==> config.mk <==
export PLATFORM = asap7
export DESIGN_NAME = pixel_write_arbiter
export DESIGN_NICKNAME = d
export VERILOG_FILES = /design/src/rtl/pixel_write_arbiter_pkg.sv /design/src/rtl/pixel_write_arbiter_rr_arbiter.sv /design/src/rtl/pixel_write_arbiter.sv
export SDC_FILE = /design/constraint.sdc
export NUM_CORES = 1
export LEC_CHECK = 0
export ABC_AREA = 0
export BUFFER_PORTS_ARGS = -buffer_cell BUFx2_ASAP7_75t_R
export CAP_MARGIN = 30
export CORE_MARGIN = 1.2
export CORE_UTILIZATION = 48
export CORNER = TC
export DETAILED_ROUTE_END_ITERATION = 10
export PLACE_DENSITY_LB_ADDON = 0.12
export SYNTH_ARGS = -nofsm -noshare
export SYNTH_HDL_FRONTEND = slang
export SYNTH_SLANG_ARGS = --single-unit
==> constraint.sdc <==
# times in ps, capacitances in fF
create_clock -name clk -period 520 [get_ports clk]
set_clock_uncertainty 5 [all_clocks]
set_input_delay 52 -clock clk [delete_from_list [all_inputs] [get_ports clk]]
set_output_delay 52 -clock clk [all_outputs]
set_load 1 [all_outputs]
==> src/rtl/pixel_write_arbiter_pkg.sv <==
// Shared definitions for the pixel write arbiter: framebuffer geometry
// defaults, requester indices and FSM state encoding.
// Imported by pixel_write_arbiter and its testbench.
package pixel_write_arbiter_pkg;

    localparam int DEF_HOR_ACTIVE_PIXELS = 640;
    localparam int DEF_VER_ACTIVE_PIXELS = 480;

    // Requester slots on the packed request buses
    localparam int REQ_FILL   = 0;
    localparam int REQ_SYMBOL = 1;
    localparam int REQ_PLOT   = 2;

    typedef enum logic {
        STATE_IDLE  = 1'b0,
        STATE_GRANT = 1'b1
    } state_e;

endpackage

==> src/rtl/pixel_write_arbiter_rr_arbiter.sv <==
// Purpose: cyclic priority select over a valid vector, starting at ptr.
// Latency: combinational.
// Backpressure: none; pure select logic.
// Ports: valid (request vector), ptr (highest-priority index),
//        grant (one-hot winner, zero if nothing valid), grant_idx (winner index).
module rr_arbiter #(
    parameter int N_REQ = 3,
    parameter int IDX_W = 2
) (
    input  logic [N_REQ-1:0] valid,
    input  logic [IDX_W-1:0] ptr,
    output logic [N_REQ-1:0] grant,
    output logic [IDX_W-1:0] grant_idx
);

    logic [IDX_W-1:0] cand;

    // Walk from the farthest offset back to ptr so the nearest valid
    // index at or after ptr is the last one written and wins.
    always_comb begin
        grant     = '0;
        grant_idx = '0;
        cand      = '0;
        for (int off = N_REQ - 1; off >= 0; off--) begin
            cand = IDX_W'((int'(ptr) + off) % N_REQ);
            if (valid[cand]) begin
                grant       = '0;
                grant[cand] = 1'b1;
                grant_idx   = cand;
            end
        end
    end

endmodule

==> src/rtl/pixel_write_arbiter.sv <==
// Purpose: shares the framebuffer write port among fill/symbol/plot drawers, round-robin per burst, owns front/back swap.
// Latency: one cycle from accepted beat to fb_we; one pixel per cycle while fb_ready is high.
// Backpressure: owner's req_ready follows out_free (~fb_we | fb_ready); fb_we/fb_addr/fb_data hold while stalled.
// Ports: clk/rst (sync, active-high); req_valid/req_last/req_x/req_y/req_color in, req_ready out per requester;
//        fb_we/fb_addr/fb_data out with fb_ready in; swap_req in, swap_ack/front_buffer out; busy out.
// Optional: PIXEL_CLIP_EN drops off-screen beats (still accepted) and adds the saturating clip_count output.
module pixel_write_arbiter
    import pixel_write_arbiter_pkg::*;
#(
    parameter int HOR_ACTIVE_PIXELS = DEF_HOR_ACTIVE_PIXELS,
    parameter int VER_ACTIVE_PIXELS = DEF_VER_ACTIVE_PIXELS,
    parameter int COLOR_WIDTH       = 1,
    parameter int N_REQ             = 3,
    localparam int X_WIDTH    = $clog2(HOR_ACTIVE_PIXELS),
    localparam int Y_WIDTH    = $clog2(VER_ACTIVE_PIXELS),
    localparam int ADDR_WIDTH = $clog2(2 * HOR_ACTIVE_PIXELS * VER_ACTIVE_PIXELS)
) (
    input  logic                         clk,
    input  logic                         rst,
    input  logic [N_REQ-1:0]             req_valid,
    input  logic [N_REQ-1:0]             req_last,
    input  logic [N_REQ*X_WIDTH-1:0]     req_x,
    input  logic [N_REQ*Y_WIDTH-1:0]     req_y,
    input  logic [N_REQ*COLOR_WIDTH-1:0] req_color,
    output logic [N_REQ-1:0]             req_ready,
    output logic                         fb_we,
    output logic [ADDR_WIDTH-1:0]        fb_addr,
    output logic [COLOR_WIDTH-1:0]       fb_data,
    input  logic                         fb_ready,
    input  logic                         swap_req,
    output logic                         swap_ack,
    output logic                         front_buffer,
`ifdef PIXEL_CLIP_EN
    output logic [15:0]                  clip_count,
`endif
    output logic                         busy
);

    localparam int IDX_W = $clog2(N_REQ);
    localparam logic [ADDR_WIDTH-1:0] BUF_PIXELS  = ADDR_WIDTH'(HOR_ACTIVE_PIXELS * VER_ACTIVE_PIXELS);
    localparam logic [ADDR_WIDTH-1:0] LINE_PIXELS = ADDR_WIDTH'(HOR_ACTIVE_PIXELS);

    state_e                  state_q, state_d;
    logic [IDX_W-1:0]        owner_q, owner_d;
    logic [IDX_W-1:0]        rr_ptr_q, rr_ptr_d;
    logic                    fb_we_q, fb_we_d;
    logic [ADDR_WIDTH-1:0]   fb_addr_q, fb_addr_d;
    logic [COLOR_WIDTH-1:0]  fb_data_q, fb_data_d;
    logic                    swap_ack_q, swap_ack_d;
    logic                    front_q, front_d;

    logic [N_REQ-1:0]        arb_grant;
    logic [IDX_W-1:0]        arb_idx;

    logic                    sel_valid;
    logic                    sel_last;
    logic [X_WIDTH-1:0]      sel_x;
    logic [Y_WIDTH-1:0]      sel_y;
    logic [COLOR_WIDTH-1:0]  sel_color;

    logic                    out_free;
    logic                    beat_acc;
    logic                    beat_fwd;
    logic [ADDR_WIDTH-1:0]   pix_addr;

    rr_arbiter #(
        .N_REQ (N_REQ),
        .IDX_W (IDX_W)
    ) u_rr_arbiter (
        .valid     (req_valid),
        .ptr       (rr_ptr_q),
        .grant     (arb_grant),
        .grant_idx (arb_idx)
    );

    // Current owner's request fields
    always_comb begin
        sel_valid = 1'b0;
        sel_last  = 1'b0;
        sel_x     = '0;
        sel_y     = '0;
        sel_color = '0;
        for (int i = 0; i < N_REQ; i++) begin
            if (owner_q == IDX_W'(i)) begin
                sel_valid = req_valid[i];
                sel_last  = req_last[i];
                sel_x     = req_x[i*X_WIDTH +: X_WIDTH];
                sel_y     = req_y[i*Y_WIDTH +: Y_WIDTH];
                sel_color = req_color[i*COLOR_WIDTH +: COLOR_WIDTH];
            end
        end
    end

    assign out_free = ~fb_we_q | fb_ready;
    assign beat_acc = (state_q == STATE_GRANT) & sel_valid & out_free;

    // Writes always target the back buffer, i.e. the one not being scanned out.
    assign pix_addr = (front_q ? '0 : BUF_PIXELS)
                    + ADDR_WIDTH'(sel_y) * LINE_PIXELS
                    + ADDR_WIDTH'(sel_x);

`ifdef PIXEL_CLIP_EN
    localparam logic [X_WIDTH:0] X_LIMIT = (X_WIDTH + 1)'(HOR_ACTIVE_PIXELS);
    localparam logic [Y_WIDTH:0] Y_LIMIT = (Y_WIDTH + 1)'(VER_ACTIVE_PIXELS);

    logic        clip_beat;
    logic [15:0] clip_count_q, clip_count_d;

    // Extra top bit keeps the limit intact when the size is a power of two.
    assign clip_beat = ({1'b0, sel_x} >= X_LIMIT) | ({1'b0, sel_y} >= Y_LIMIT);
    assign beat_fwd  = beat_acc & ~clip_beat;

    always_comb begin
        clip_count_d = clip_count_q;
        if (beat_acc && clip_beat && (clip_count_q != 16'hFFFF)) begin
            clip_count_d = clip_count_q + 16'd1;
        end
    end

    always_ff @(posedge clk) begin
        if (rst) begin
            clip_count_q <= '0;
        end else begin
            clip_count_q <= clip_count_d;
        end
    end

    assign clip_count = clip_count_q;
`else
    assign beat_fwd = beat_acc;
`endif

    // Next-state logic for the grant FSM, output register and buffer select
    always_comb begin
        state_d    = state_q;
        owner_d    = owner_q;
        rr_ptr_d   = rr_ptr_q;
        fb_we_d    = fb_we_q;
        fb_addr_d  = fb_addr_q;
        fb_data_d  = fb_data_q;
        swap_ack_d = 1'b0;
        front_d    = front_q;

        // A clipped beat is consumed like any other but leaves the port idle;
        // out_free guaranteed any previous write has already been taken.
        if (beat_fwd) begin
            fb_we_d   = 1'b1;
            fb_addr_d = pix_addr;
            fb_data_d = sel_color;
        end else if (beat_acc || fb_ready) begin
            fb_we_d = 1'b0;
        end

        case (state_q)
            STATE_IDLE: begin
                // Swap only with the write port drained so no pixel of the
                // finished frame lands in the buffer now being displayed.
                if (swap_req && !fb_we_q) begin
                    front_d    = ~front_q;
                    swap_ack_d = 1'b1;
                end else if (|arb_grant) begin
                    owner_d = arb_idx;
                    state_d = STATE_GRANT;
                end
            end
            STATE_GRANT: begin
                if (beat_acc && sel_last) begin
                    rr_ptr_d = (owner_q == IDX_W'(N_REQ - 1)) ? '0 : owner_q + 1'b1;
                    state_d  = STATE_IDLE;
                end
            end
            default: state_d = STATE_IDLE;
        endcase
    end

    always_ff @(posedge clk) begin
        if (rst) begin
            state_q    <= STATE_IDLE;
            owner_q    <= '0;
            rr_ptr_q   <= '0;
            fb_we_q    <= 1'b0;
            fb_addr_q  <= '0;
            fb_data_q  <= '0;
            swap_ack_q <= 1'b0;
            front_q    <= 1'b0;
        end else begin
            state_q    <= state_d;
            owner_q    <= owner_d;
            rr_ptr_q   <= rr_ptr_d;
            fb_we_q    <= fb_we_d;
            fb_addr_q  <= fb_addr_d;
            fb_data_q  <= fb_data_d;
            swap_ack_q <= swap_ack_d;
            front_q    <= front_d;
        end
    end

    always_comb begin
        req_ready = '0;
        if (state_q == STATE_GRANT) begin
            for (int i = 0; i < N_REQ; i++) begin
                if (owner_q == IDX_W'(i)) begin
                    req_ready[i] = out_free;
                end
            end
        end
    end

    assign fb_we        = fb_we_q;
    assign fb_addr      = fb_addr_q;
    assign fb_data      = fb_data_q;
    assign swap_ack     = swap_ack_q;
    assign front_buffer = front_q;
    assign busy         = (state_q == STATE_GRANT) | fb_we_q;

endmodule

==> metrics <==
first-pass GRT wire length=1390 um; footprint of the multi-input gates=26.2 um^2; CP Capture Type=register; max cap viols=0; clk buf depth=2; largest net degree at the start of global routing=31; dpl ws=-2.16 ps; Initial Utilization=49.8%; #FFs+latches synth=29; I/O pin count=98; Power, Total=332 uW; core area=76.5 um^2; hold buffers post-CTS=0; Crit path arrival time=534 ps; Yosys warnings=1; Distinct cells, synth=39; clk sink count=29; Sequential Area=8.47 um^2; Syn Std Cell Area=38.1 um^2; vias in the first global route=3109; FMAX=2000 MHz; VDD IR max=0.00196 V; diodes inserted=0; Hold Violations, Final=0; die area=128 um^2; die height=11.3 um; nets=484; Seq/Total Area, Yosys=22.2%; XOR/XNOR Fraction of Synth Area=8.92%; gp weighted congestion=0.558; post-route setup slack=18.9 ps; compound-gate portion of the synthesized area=35.8%; syn_area_per_cell=0.119 um^2; Final Cell Area=47.0 um^2; Final Max Tran Viols=0; CTS Buf Count=5; WP data required=553 ps; WL/cell=1.80 um; via/cell ratio=6.60; outcome=finished clean; Leak=39.4 nW; worst-path maximum fanout=12; min cycle time layout=501 ps; first-pass iteration count of the detailed router=4; post-place instance area=45.9 um^2; PortBufs=97; Final TNS setup=0 ps; Fillers=458; CTS tree=done; root buffer cell=BUFx2; Setup-failing EPs final=0; RSZ-0062 raised after global routing=no; worst-skew pair later-pin latency=50 ps; DR vias=3136; WL final=854 um; Power per Cell Area=7060 mW/mm^2; number of H-tree levels=2; synthesized instance count=319; Adder-Cell Fraction of Synth Area=3.52%; Hold Worst Slack=22.1 ps; Syn Nets=393; area delta synth->final=23.5%; startpoint types=register; initial drt markers=146; Post-synth ARST share=0%; Tcrit/Tclk final=96.4%; CTS clock-pin slew for the worst setup and hold paths=29 ps; Post-DP HPWL=706 um; Residual DRC=0; share of cells above drive strength 1=54.5%; All-Layer GR Usage=8.33%; Max-slew headroom=58.4%; Die X-Extent=11.3 um; Worst Hold Class=primary input to register; Final ANT Viol Nets=0; critical path class=register to register; main combinational cell family by area after synthesis=compound AO/OA/AOI/OAI gates; Primary FF master, synth=DFFHQNx1; GRT overflow=0; post-synthesis simple-gate area fraction=20.4%; num rows=32; Slew @ Worst Pin=133 ps
## logic make-up (layout without fill, tap and decap cells)
kind of cell             Yosys count  after routing
buffers and inverters             60            152
XOR/XNOR                          21             21
flip-flops                        29             29
AO/OA/AOI/OAI                    114            114
adder cells (fa/ha/maj)            8              8
AND/OR/NAND/NOR                   87             87
## timing repair
| action | 4_1_cts | 5_1_grt |
|---|---|---|
| cloned | 0 | 0 |
| setup buffers | 1 | 2 |
| gates resized for setup | 0 | 1 |
| setup endpoints to repair | 1 | 1 |
| pin swaps | 0 | 0 |
## where the power goes
part | internal (mW) | leakage, nW | switching, mW | total [mW]
clock network | 0.0247 | 0.921 | 0.0239 | 0.0487
logic | 0.110 | 32.0 | 0.0923 | 0.202
registers | 0.0765 | 6.51 | 0.00419 | 0.0807
total | 0.211 | 39.4 | 0.120 | 0.332
## metrics by stage
stage	utilization, %	cells
global route	61.5	475
CTS	61.2	473
global placement	60.0	464
detailed placement	60.0	464
floorplan	-	319
finish	61.5	475
## cell usage in the layout (no fill, tap or decap), types with 2 or more instances in the layout
| cell type | count |
|---|---|
| BUFx4f | 2 |
| AO221x1 | 10 |
| OA31x2 | 2 |
| NAND2x1 | 14 |
| DFFHQNx1 | 28 |
| OA211x2 | 19 |
| OA21x2 | 14 |
| MAJx2 | 4 |
| AOI211x1 | 3 |
| BUFx6f | 2 |
| AND4x1 | 3 |
| AO22x1 | 12 |
| NOR2x1 | 7 |
| BUFx3 | 8 |
| OR2x2 | 4 |
| AND2x2 | 36 |
| FAx1 | 4 |
| OR3x1 | 9 |
| XNOR2x2 | 15 |
| AO22x2 | 2 |
| BUFx2 | 102 |
| AO32x1 | 2 |
| AO31x2 | 2 |
| OAI21x1 | 3 |
| AOI22x1 | 4 |
| XOR2x2 | 4 |
| AND3x1 | 11 |
| XNOR2x1 | 2 |
| INVx1 | 36 |
| AO21x1 | 35 |
## cell usage after synthesis (3+ instances only)
cell	n	area, um^2
AOI211x1	3	0.525
OAI21x1	3	0.350
INVx1	36	1.57
OR2x2	4	0.350
AND4x1	3	0.306
AND3x1	12	1.05
AO22x1	12	1.57
FAx1	4	0.816
BUFx2	19	1.39
XOR2x2	4	0.642
OA21x2	14	1.43
OR3x1	9	0.787
XNOR2x2	15	2.41
AO221x1	10	1.46
MAJx2	4	0.525
DFFHQNx1	29	8.46
AND2x2	36	3.15
AO21x1	35	3.06
NOR2x1	7	0.612
AOI22x1	4	0.583
NAND2x1	14	1.22
OA211x2	19	2.22
## path summary, 6_finish.rpt
path / slack, ps / depth (start not counted) / endpoint / from
setup reg to reg: 19 / 14 / fb_addr[18]$_SDFFE_PP0P_ / owner_q[0]$_SDFFE_PP0P_
hold / removal: 22 / 2 / owner_q[0]$_SDFFE_PP0P_ / rst
setup / recovery: 19 / 14 / fb_addr[18]$_SDFFE_PP0P_ / owner_q[0]$_SDFFE_PP0P_
hold reg to reg: 61 / 2 / fb_addr[16]$_SDFFE_PP0P_ / fb_addr[16]$_SDFFE_PP0P_
## layer usage
metal | track usage, % | part of all wire [%] | wire length (um)
M4 | 3.64 | 11 | 92
M7 | 0 | 0 | 0
M6 | 0 | 0 | 0
M2 | 17.7 | 37 | 319
M5 | 4.03 | 7.1 | 61
M3 | 15.6 | 44 | 380
## flip-flops by register name, indices dropped and copies added (netlist names)
register and cells:
fb_addr 20, owner_q 2, rr_ptr_q 2, fb_data 1, fb_we 1, front_buffer 1, state_q 1, swap_ack 1
## cell type report
class,count,area share [%]
multi-input combinational,230,55.6
sequential,29,18.0
timing repair buffer,107,17.1
tap,64,3.97
inverter,37,3.53
clock buffer,8,1.70
## critical path, stage by stage (launching register included)
cell	delay, ps
DFFHQNx2	73
BUFx6f	28
AND2x2	22
AO21x1	22
AO22x2	36
INVx1	19
FAx1	30
AO21x1	34
AND3x1	19
AO21x1	27
XNOR2x2	32
OA211x2	44
MAJx2	36
NAND2x1	21
AO221x2	36
No activity file was read; power rests on OpenSTA's default activity.
